## config.mk

```make
export PLATFORM = ihp-sg13g2
export DESIGN_NAME = la_capture_ctrl
export DESIGN_NICKNAME = d
export VERILOG_FILES = /design/src/rtl/la_capture_ctrl.sv
export SDC_FILE = /design/constraint.sdc
export NUM_CORES = 1
export LEC_CHECK = 0
export BUFFER_PORTS_ARGS = -buffer_cell sg13g2_buf_2
export CAP_MARGIN = 40
export CORE_UTILIZATION = 33
export DETAILED_ROUTE_END_ITERATION = 10
export GPL_TIMING_DRIVEN = 1
export PLACE_DENSITY = 0.58
export SYNTH_ARGS = -nofsm -noshare
export SYNTH_HDL_FRONTEND = slang
export SYNTH_SLANG_ARGS = --single-unit
```

## constraint.sdc

```tcl
create_clock -name CLK -period 3.5 [get_ports CLK]
set_clock_uncertainty 0.05 [all_clocks]
set_input_delay 0.35 -clock CLK [delete_from_list [all_inputs] [get_ports CLK]]
set_output_delay 0.35 -clock CLK [all_outputs]
set_load 0.1 [all_outputs]
```

## src/rtl/la_capture_ctrl.sv

```systemverilog
// Capture sequencer for the logic analyser: gates the RLE stage, turns its write strobe into
// SRAM write address/strobe, and walks arm -> pre-trigger -> trigger wait -> post-trigger -> done.
module la_capture_ctrl #(
    parameter int ADDR_W = 19
) (
    input  logic              CLK,
    input  logic              RESET,
    input  logic              START,
    input  logic              STOP,
    input  logic              RLE_MODE,
    input  logic [ADDR_W-1:0] PRETRIG_CNT,
    input  logic [ADDR_W-1:0] POSTTRIG_CNT,
    input  logic [7:0]        TRIG_MASK,
    input  logic [7:0]        TRIG_VALUE,
    input  logic              TRIG_FORCE,
    input  logic [7:0]        LA_IN_DATA,
    input  logic              LA_SRAM_ADDR_CNT_EN,
    output logic              CLK_EN,
    output logic              RLE_EN,
    output logic [ADDR_W-1:0] SRAM_ADDR,
    output logic              SRAM_WE,
    output logic [ADDR_W-1:0] TRIG_ADDR,
    output logic              WRAPPED,
    output logic              BUSY,
    output logic              DONE
);

    typedef enum logic [2:0] {
        S_IDLE,
        S_PRE,
        S_WAIT_TRIG,
        S_POST,
        S_DONE
    } state_t;

    state_t            state, state_nxt;
    logic [ADDR_W-1:0] wr_ptr, wr_ptr_nxt, wr_ptr_inc;
    logic [ADDR_W-1:0] cnt, cnt_nxt, cnt_inc;
    logic [ADDR_W-1:0] pre_len, pre_len_nxt;
    logic [ADDR_W-1:0] post_len, post_len_nxt;
    logic [ADDR_W-1:0] sram_addr_nxt, trig_addr_nxt;
    logic              rle_mode, rle_mode_nxt;
    logic              sram_we_nxt, wrapped_nxt, run_nxt;
    logic              active, accept, hit;

    // Every output is computed from the next state so that it lines up with the state register.
    always_comb begin
        state_nxt     = state;
        wr_ptr_nxt    = wr_ptr;
        cnt_nxt       = cnt;
        pre_len_nxt   = pre_len;
        post_len_nxt  = post_len;
        rle_mode_nxt  = rle_mode;
        sram_addr_nxt = SRAM_ADDR;
        trig_addr_nxt = TRIG_ADDR;
        wrapped_nxt   = WRAPPED;
        sram_we_nxt   = 1'b0;

        wr_ptr_inc = wr_ptr + ADDR_W'(1);
        cnt_inc    = cnt + ADDR_W'(1);
        active     = (state == S_PRE) || (state == S_WAIT_TRIG) || (state == S_POST);
        accept     = LA_SRAM_ADDR_CNT_EN && active;
        hit        = TRIG_FORCE || (((LA_IN_DATA ^ TRIG_VALUE) & TRIG_MASK) == 8'h00);

        if (STOP) begin
            state_nxt = S_IDLE;
        end else begin
            if (accept) begin
                sram_we_nxt   = 1'b1;
                sram_addr_nxt = wr_ptr;
                wr_ptr_nxt    = wr_ptr_inc;
            end
            case (state)
                S_IDLE, S_DONE: begin
                    if (START) begin
                        rle_mode_nxt = RLE_MODE;
                        pre_len_nxt  = PRETRIG_CNT;
                        post_len_nxt = POSTTRIG_CNT;
                        wr_ptr_nxt   = '0;
                        cnt_nxt      = '0;
                        wrapped_nxt  = 1'b0;
                        state_nxt    = (PRETRIG_CNT == '0) ? S_WAIT_TRIG : S_PRE;
                    end
                end
                S_PRE: begin
                    if (accept) begin
                        cnt_nxt = cnt_inc;
                        if (cnt_inc == pre_len) begin
                            cnt_nxt   = '0;
                            state_nxt = S_WAIT_TRIG;
                        end
                    end
                end
                S_WAIT_TRIG: begin
                    if (accept && (wr_ptr == '1)) begin
                        wrapped_nxt = 1'b1;
                    end
                    // wr_ptr_nxt already reflects a same-cycle write, so this is the first post-trigger slot
                    if (hit) begin
                        trig_addr_nxt = wr_ptr_nxt;
                        cnt_nxt       = '0;
                        state_nxt     = (post_len == '0) ? S_DONE : S_POST;
                    end
                end
                S_POST: begin
                    if (accept) begin
                        cnt_nxt = cnt_inc;
                        if (cnt_inc == post_len) begin
                            state_nxt = S_DONE;
                        end
                    end
                end
                default: state_nxt = S_IDLE;
            endcase
        end

        run_nxt = (state_nxt == S_PRE) || (state_nxt == S_WAIT_TRIG) || (state_nxt == S_POST);
    end

    always_ff @(posedge CLK or posedge RESET) begin
        if (RESET) begin
            state     <= S_IDLE;
            wr_ptr    <= '0;
            cnt       <= '0;
            pre_len   <= '0;
            post_len  <= '0;
            rle_mode  <= 1'b0;
            CLK_EN    <= 1'b0;
            RLE_EN    <= 1'b0;
            SRAM_ADDR <= '0;
            SRAM_WE   <= 1'b0;
            TRIG_ADDR <= '0;
            WRAPPED   <= 1'b0;
            BUSY      <= 1'b0;
            DONE      <= 1'b0;
        end else begin
            state     <= state_nxt;
            wr_ptr    <= wr_ptr_nxt;
            cnt       <= cnt_nxt;
            pre_len   <= pre_len_nxt;
            post_len  <= post_len_nxt;
            rle_mode  <= rle_mode_nxt;
            CLK_EN    <= run_nxt;
            RLE_EN    <= run_nxt && rle_mode_nxt;
            SRAM_ADDR <= sram_addr_nxt;
            SRAM_WE   <= sram_we_nxt;
            TRIG_ADDR <= trig_addr_nxt;
            WRAPPED   <= wrapped_nxt;
            BUSY      <= run_nxt;
            DONE      <= (state_nxt == S_DONE);
        end
    end

endmodule

```

==> impl_metrics.yaml, run 1 <==
global_route:
  grt_max_degree: 17
  gr-usage-all-layers_pct: 6.89
  gr-usage-metal3_pct: 11.9
  use_metal4_pct: 0
  gr-total-overflow: 0
  busiest_layer: "Metal2"
  grt_first_pass_wirelength_mm: 43.5
  antenna_found_initial: 0
  first_global_vias: 6260
  grt_util_metal2_pct: 16.1
pwr:
  power.share.sequential_pct: 45.4
  power_frac_comb_pct: 16.2
  swShare_pct: 22.8
  power-per-cell-area_nw_per_um2: 319
  p_int_uw: 3820
  p_leak_uw: 1.57
  ir_drop_uv: 6260
  switchingPower_uw: 1130
  pwr-share-clk_pct: 38.4
floorplanning:
  core_um2: 39100
  die_x_um: 234
  dieArea_um2: 54800
  die_height_um: 234
  io_pins: 113
  start_util_pct: 33.5
  placementRows: 52
  taps: 0
yosys:
  syn_area_um2: 13100
  yosysMostFrequentCell: "dfrbpq_1"
  yosys_most_used_dff: "dfrbpq_1"
  synth_top_area_cell: "dfrbpq_1"
  synthTopCellsByCount: "122 x dfrbpq_1, 86 x o21ai_1, 82 x nand2_1"
  yosysTopAreaCellShare_pct: 45.6
  syn_nets: 864
  yosysWarnings: 1
  yosysSeqAreaShare_pct: 45.6
  avgSynthCellArea_um2: 16.5
  syn_inst: 795
  ys_ff_latch: 122
  synth_cell_types: 33
  yosys-top-cells-area: "dfrbpq_1 46%, mux2_1 8.3%, o21ai_1 6.0%"
routing:
  first_pass_iters: 4
  drt_iter0_markers: 317
  wl_per_cell_um: 29.8
  metal3_wirelength_mm: 13.8
  drc: 0
  avgViaCountPerCell: 6.42
  metal4_length_um: 606
  vias: 6170
  routed_wirelength_mm: 28.6
  ant_nets: 0
  wl_metal2_mm: 14.2
setup_path:
  critical-path-slowest-cell: "nor4_2"
  cpPeakStageDelay_ps: 480
  reg2reg_slack_ps: 720
  criticalPathCategory: "reg -> reg"
  cp_num_buf_inv: 2
  arrival_ps: 2960
  critPathMaxFanout: 8
  cp-end-kind: "flip-flop"
  critPathRequiredTime_ps: 3680
  path_cells: "nand4_1, nor4_2, xnor2_1, xnor2_1, or4_1, nor4_2, buf_2, buf_1, nor2_2, a21o_1"
  crit_family: "simple AND/OR/NAND/NOR gates"
  cp-start-kind: "flip-flop"
clock_tree:
  cts_root_buf: "buf_8"
  clk_pin_slew_worst_paths_ps: 20
  cts_resized: 0
  clkLatencyLatePin_ps: 390
  cts_max_path_buffers: 3
  cts_setup_buffers: 0
  ctsHoldBuffers: 0
  cts_tree: "built"
  cts_buffers: 49
  clkSinkCount: 122
  cts_max_level: 5
timing:
  drv_fanout: 1
  hold_ws_ps: 106
  final_max_slew_viol_count: 0
  setup_violations: 0
  rsz0062_at_grt: "no"
  tns_ps: 0
  min_period_ps: 2780
  slew_headroom_pct: 75.8
  finalHoldViolations: 0
  worst_pin_slew_ps: 606
  fin_crit_sh_pct: 79.3
  max_freq_mhz: 360
layout:
  fin_util_pct: 39.6
  area_growth_pct: 18.2
  antenna_cells: 0
  fillers: 2430
  drive_gt1_share_pct: 17.6
  layout.nets: 1026
placement:
  io_buffer_count: 112
  place_congestion: 0.521
  place_hpwl_mm: 22.4
status:
  status: "finished, violations left"
  violations: "max-fanout violations"
worst_hold_path:
  min_path_type: "in -> reg"
run:
  cap_violations: 0
routing by layer:
metal,up-vias,part of all wire [%]
Metal5,-,0.014
Metal4,2,2.1
Metal3,127,48
Metal2,2817,50
Metal1,3224,-
worst register-to-register path, delay by kind of cell (launching register included):
kind | cells | stage delay [ps]
buffers and inverters | 2 | 400
AND/OR/NAND/NOR | 5 | 1500
flip-flops | 1 | 250
AO/OA/AOI/OAI | 1 | 130
XOR/XNOR | 2 | 330
state kept, by name, summed over array words and instances (netlist names), 2 cells and up:
signal     flops
pre_len       19
SRAM_ADDR     19
cnt           19
TRIG_ADDR     19
post_len      19
state          2
wr_ptr        19
per-stage QoR:
step / std cells / instance area [um^2] / setup WS, ps / total power [uW]
final: 961 / 15500 / 723 / 4950
after floorplan: 795 / 13100 / 803 / 2880
after detailed placement: 906 / 13900 / 730 / 3060
after global placement: 906 / 13900 / 839 / 3050
after CTS: 961 / 15500 / 719 / 4970
after global routing: 961 / 15500 / 463 / 5160
cells in the final DEF, fill, tap and decap left out, types with 28 or more instances in the layout:
master	count
nand3_1	33
buf_1	72
dfrbpq_1	122
mux2_1	60
nand2_1	82
o21ai_1	86
buf_8	33
buf_2	114
nor4_1	33
a21oi_1	30
inv_1	28
xnor2_1	36
final timing paths:
path	start	to	cells after the start
max	cnt[0]	cnt[1]	10
min	POSTTRIG_CNT[15]	post_len[15]	3
max reg2reg	cnt[0]	cnt[1]	10
min reg2reg	TRIG_ADDR[7]	TRIG_ADDR[7]	2
max in group asynchronous	RESET	SRAM_ADDR[8]	5
min in group asynchronous	RESET	post_len[18]	3
power groups by stage:
stage               clock network [uW]  registers [uW]  logic (uW)
floorplan                            0            2270         615
global placement                     0            2260         791
detailed placement                   0            2260         793
CTS                               1920            2250         796
global route                      2010            2270         872
finish                            1900            2250         800
cells by family after synthesis:
logic type,Yosys count,share of synthesized area [%]
buf+inv,97,6.29
xor+xnor,57,6.32
flops,122,45.6
simple gates,313,22.7
compound gates,146,10.7
mux,60,8.31
cell type report:
cell class / count / area [um^2] / share of cell area (%)
timing repair buffer: 186 / 1560 / 10.1
sequential: 122 / 5980 / 38.6
inverter: 22 / 120 / 0.773
clock inverter: 6 / 32.7 / 0.211
clock buffer: 49 / 1500 / 9.71
multi-input combinational: 576 / 6290 / 40.6
No activity file was read; power rests on OpenSTA's default activity.
==> run 2: changes to the inputs <==
--- a/config.mk
+++ b/config.mk
@@ -5,12 +5,13 @@
 export SDC_FILE = /design/constraint.sdc
 export NUM_CORES = 1
 export LEC_CHECK = 0
+export ABC_AREA = 1
 export BUFFER_PORTS_ARGS = -buffer_cell sg13g2_buf_2
 export CAP_MARGIN = 40
 export CORE_UTILIZATION = 33
 export DETAILED_ROUTE_END_ITERATION = 10
 export GPL_TIMING_DRIVEN = 1
-export PLACE_DENSITY = 0.58
+export PLACE_DENSITY = 0.61
 export SYNTH_ARGS = -nofsm -noshare
 export SYNTH_HDL_FRONTEND = slang
 export SYNTH_SLANG_ARGS = --single-unit
==> constraint.sdc (replaced) <==
create_clock -name CLK -period 2.55 [get_ports CLK]
set_clock_uncertainty 0.05 [all_clocks]
set_input_delay 0.255 -clock CLK [delete_from_list [all_inputs] [get_ports CLK]]
set_output_delay 0.255 -clock CLK [all_outputs]
set_load 0.1 [all_outputs]
==> run 2 against run 1 <==
Against the previous run: the run still ends with max-fanout violations unresolved; flip-flop and latch count stayed put; cell count is 5.4% lower; sequential power up 30%; register-to-register slack lost 560 ps; critical path depth rose by 9; non-clock buffer count rose by 10; area after synthesis fell by 13%; wire length decreased by 21%.
==> impl_metrics.yaml, run 2 <==
yosys:
  avgSynthCellArea_um2: 16.6
  ys_ff_latch: 122
  syn_inst: 686
  synth_top_area_cell: "dfrbpq_1"
  syn_nets: 755
  yosys_most_used_dff: "dfrbpq_1"
  yosys-top-cells-area: "dfrbpq_1 52%, nand2_1 7.1%, xnor2_1 6.0%"
  yosysWarnings: 1
  yosysMostFrequentCell: "dfrbpq_1"
  syn_area_um2: 11400
  synthTopCellsByCount: "122 x dfrbpq_1, 111 x nand2_1, 79 x inv_1"
  yosysSeqAreaShare_pct: 52.4
  synth_cell_types: 30
  yosysTopAreaCellShare_pct: 52.4
setup_path:
  arrival_ps: 2580
  critPathMaxFanout: 5
  critPathRequiredTime_ps: 2740
  r2r_end: "cnt[13]"
  cp-end-kind: "flip-flop"
  r2r_cells: 19
  timing.rr.start: "cnt[1]"
  reg2reg_slack_ps: 160
  startpoint: "cnt[1]"
  criticalPathCategory: "reg -> reg"
  cp-start-kind: "flip-flop"
timing:
  max_freq_mhz: 419
  setup_ws_ps: 163
  finalHoldViolations: 0
  fin_crit_sh_pct: 93.6
  drv_fanout: 1
  slew_headroom_pct: 86.0
  setup_violations: 0
  rsz0062_at_grt: "yes"
  worst_pin_slew_ps: 352
  min_period_ps: 2390
  final_max_slew_viol_count: 0
  tns_ps: 0
layout:
  finalInstanceArea_um2: 14400
  area_growth_pct: 25.9
  fillers: 2040
  layout.nets: 974
  drive_gt1_share_pct: 24.0
  antenna_cells: 0
  mostFrequentLayoutCell: "dfrbpq_1"
  final_cell_mix: "121 x dfrbpq_1, 118 x buf_2, 107 x nand2_1"
clock_tree:
  cts_max_level: 5
  cts_buffers: 49
  cts_tree: "built"
  cts_root_buf: "buf_8"
  cts_max_path_buffers: 3
  clkSinkCount: 122
  clkLatencyLatePin_ps: 370
  clk_pin_slew_worst_paths_ps: 20
worst_hold_path:
  min_to: "pre_len[17]"
  hold_start: "PRETRIG_CNT[17]"
  min_path_type: "in -> reg"
  hold_depth: 3
routing:
  vias: 5051
  wl_metal2_mm: 12.4
  drc: 0
  metal3_wirelength_mm: 10.2
  metal4_length_um: 71
  wl_per_cell_um: 24.9
  avgViaCountPerCell: 5.56
  ant_nets: 0
  first_pass_iters: 4
  drt_iter0_markers: 153
  routed_wirelength_mm: 22.7
placement:
  place_congestion: 0.582
  place_hpwl_mm: 17.6
  io_buffer_count: 112
  placed_area_um2: 12500
  dpl_worst_slack_ps: 20.6
pwr:
  p_leak_uw: 1.30
  power_uw: 6290
  power-per-cell-area_nw_per_um2: 438
  ir_drop_uv: 6650
global_route:
  antenna_found_initial: 0
  gr-total-overflow: 0
  grt_util_metal2_pct: 15.2
  grt_first_pass_wirelength_mm: 35.4
  gr-usage-all-layers_pct: 6.32
  first_global_vias: 5504
  grt_max_degree: 17
  use_metal4_pct: 0
  gr-usage-metal3_pct: 10.5
  busiest_layer: "Metal2"
run:
  cap_violations: 0
floorplanning:
  core_um2: 33600
  placementRows: 48
  io_pins: 113
  start_util_pct: 33.9
  dieArea_um2: 48800
  die_height_um: 221
  die_x_um: 221
  taps: 0
status:
  status: "finished, violations left"
  violations: "max-fanout violations"
-- run 2: cell types whose count changed after synthesis, moves of 24 or more --
cell	change
inv_1	+57
nand2_1	+29
nor4_1	-25
buf_1	-41
nor2_1	+24
mux2_1	-31
-- run 2: layout make-up --
type                       instances  area [um^2]  share of cell area, %
inverter                          81          446                   3.11
sequential                       122         5980                   41.7
timing repair buffer             196         1750                   12.2
clock inverter                     6         32.7                  0.228
multi-input combinational        455         4640                   32.3
clock buffer                      49         1500                   10.5
-- run 2: cells by family (layout without fill, tap and decap cells) --
group | count (synthesis) | in the layout | synth area share (%)
AOI/OAI and AO/OA | 107 | 107 | 8.66
xor gates and xnor gates | 49 | 49 | 6.24
buffers and inverters | 109 | 332 | 7.16
DFF | 122 | 122 | 52.4
muxes | 30 | 30 | 4.79
and+or+nand+nor | 269 | 269 | 20.7
-- run 2: per-layer routing --
metal | vias to the layer above | part of all wire [%]
Metal3 | 23 | 45
Metal5 | - | 0
Metal2 | 2250 | 55
Metal1 | 2778 | -
Metal4 | 0 | 0.31
-- run 2: critical path, stage by stage (launching register included) --
cell and delay, ps:
dfrbpq_2 210, nand2_2 80, nor3_2 110, nand4_1 200, nor3_2 160, nand3_1 170, buf_1 110, nor2_1 60
nand2_1 80, nand2_1 60, nand2_1 130, xnor2_1 110, nand3_1 120, nor3_2 120, nand3_1 120, nand2_2 60
nand2_2 90, buf_2 120, nand3b_1 50, o21ai_1 50
-- run 2: report_power, final --
group          switching (uW)  internal (uW)  total [uW]
Sequential               79.4           2850        2930
Clock                     735           1860        2600
Combinational             524            232         756
Total                    1340           4950        6290
-- run 2: through the flow --
step / hold WS, ps / util [%] / cells
after floorplan: 240 / - / 686
after global placement: 244 / 37.3 / 836
after detailed placement: 244 / 37.3 / 836
after CTS: 0.163 / 42.1 / 895
after global routing: 3.27 / 42.7 / 909
final: 14.2 / 42.7 / 909
-- run 2: how the worst max path moves through the flow --
stage                    endpoint  slack (ps)  cells after the start
detailed placement  TRIG_ADDR[18]          20                     23
global placement          WRAPPED          80                     23
CTS                        cnt[9]          60                     17
global route              cnt[17]         -70                     19
floorplan           TRIG_ADDR[18]          90                     23
finish                    cnt[13]         160                     19
-- run 2: repair_timing --
action / 4_1_cts / 5_1_grt
endpoints found under the setup margin: 0 / 31
resized for setup: 0 / 14
setup buffers: 0 / 10
hold buffers: 4 / 4
hold endpoints to repair: 4 / 4
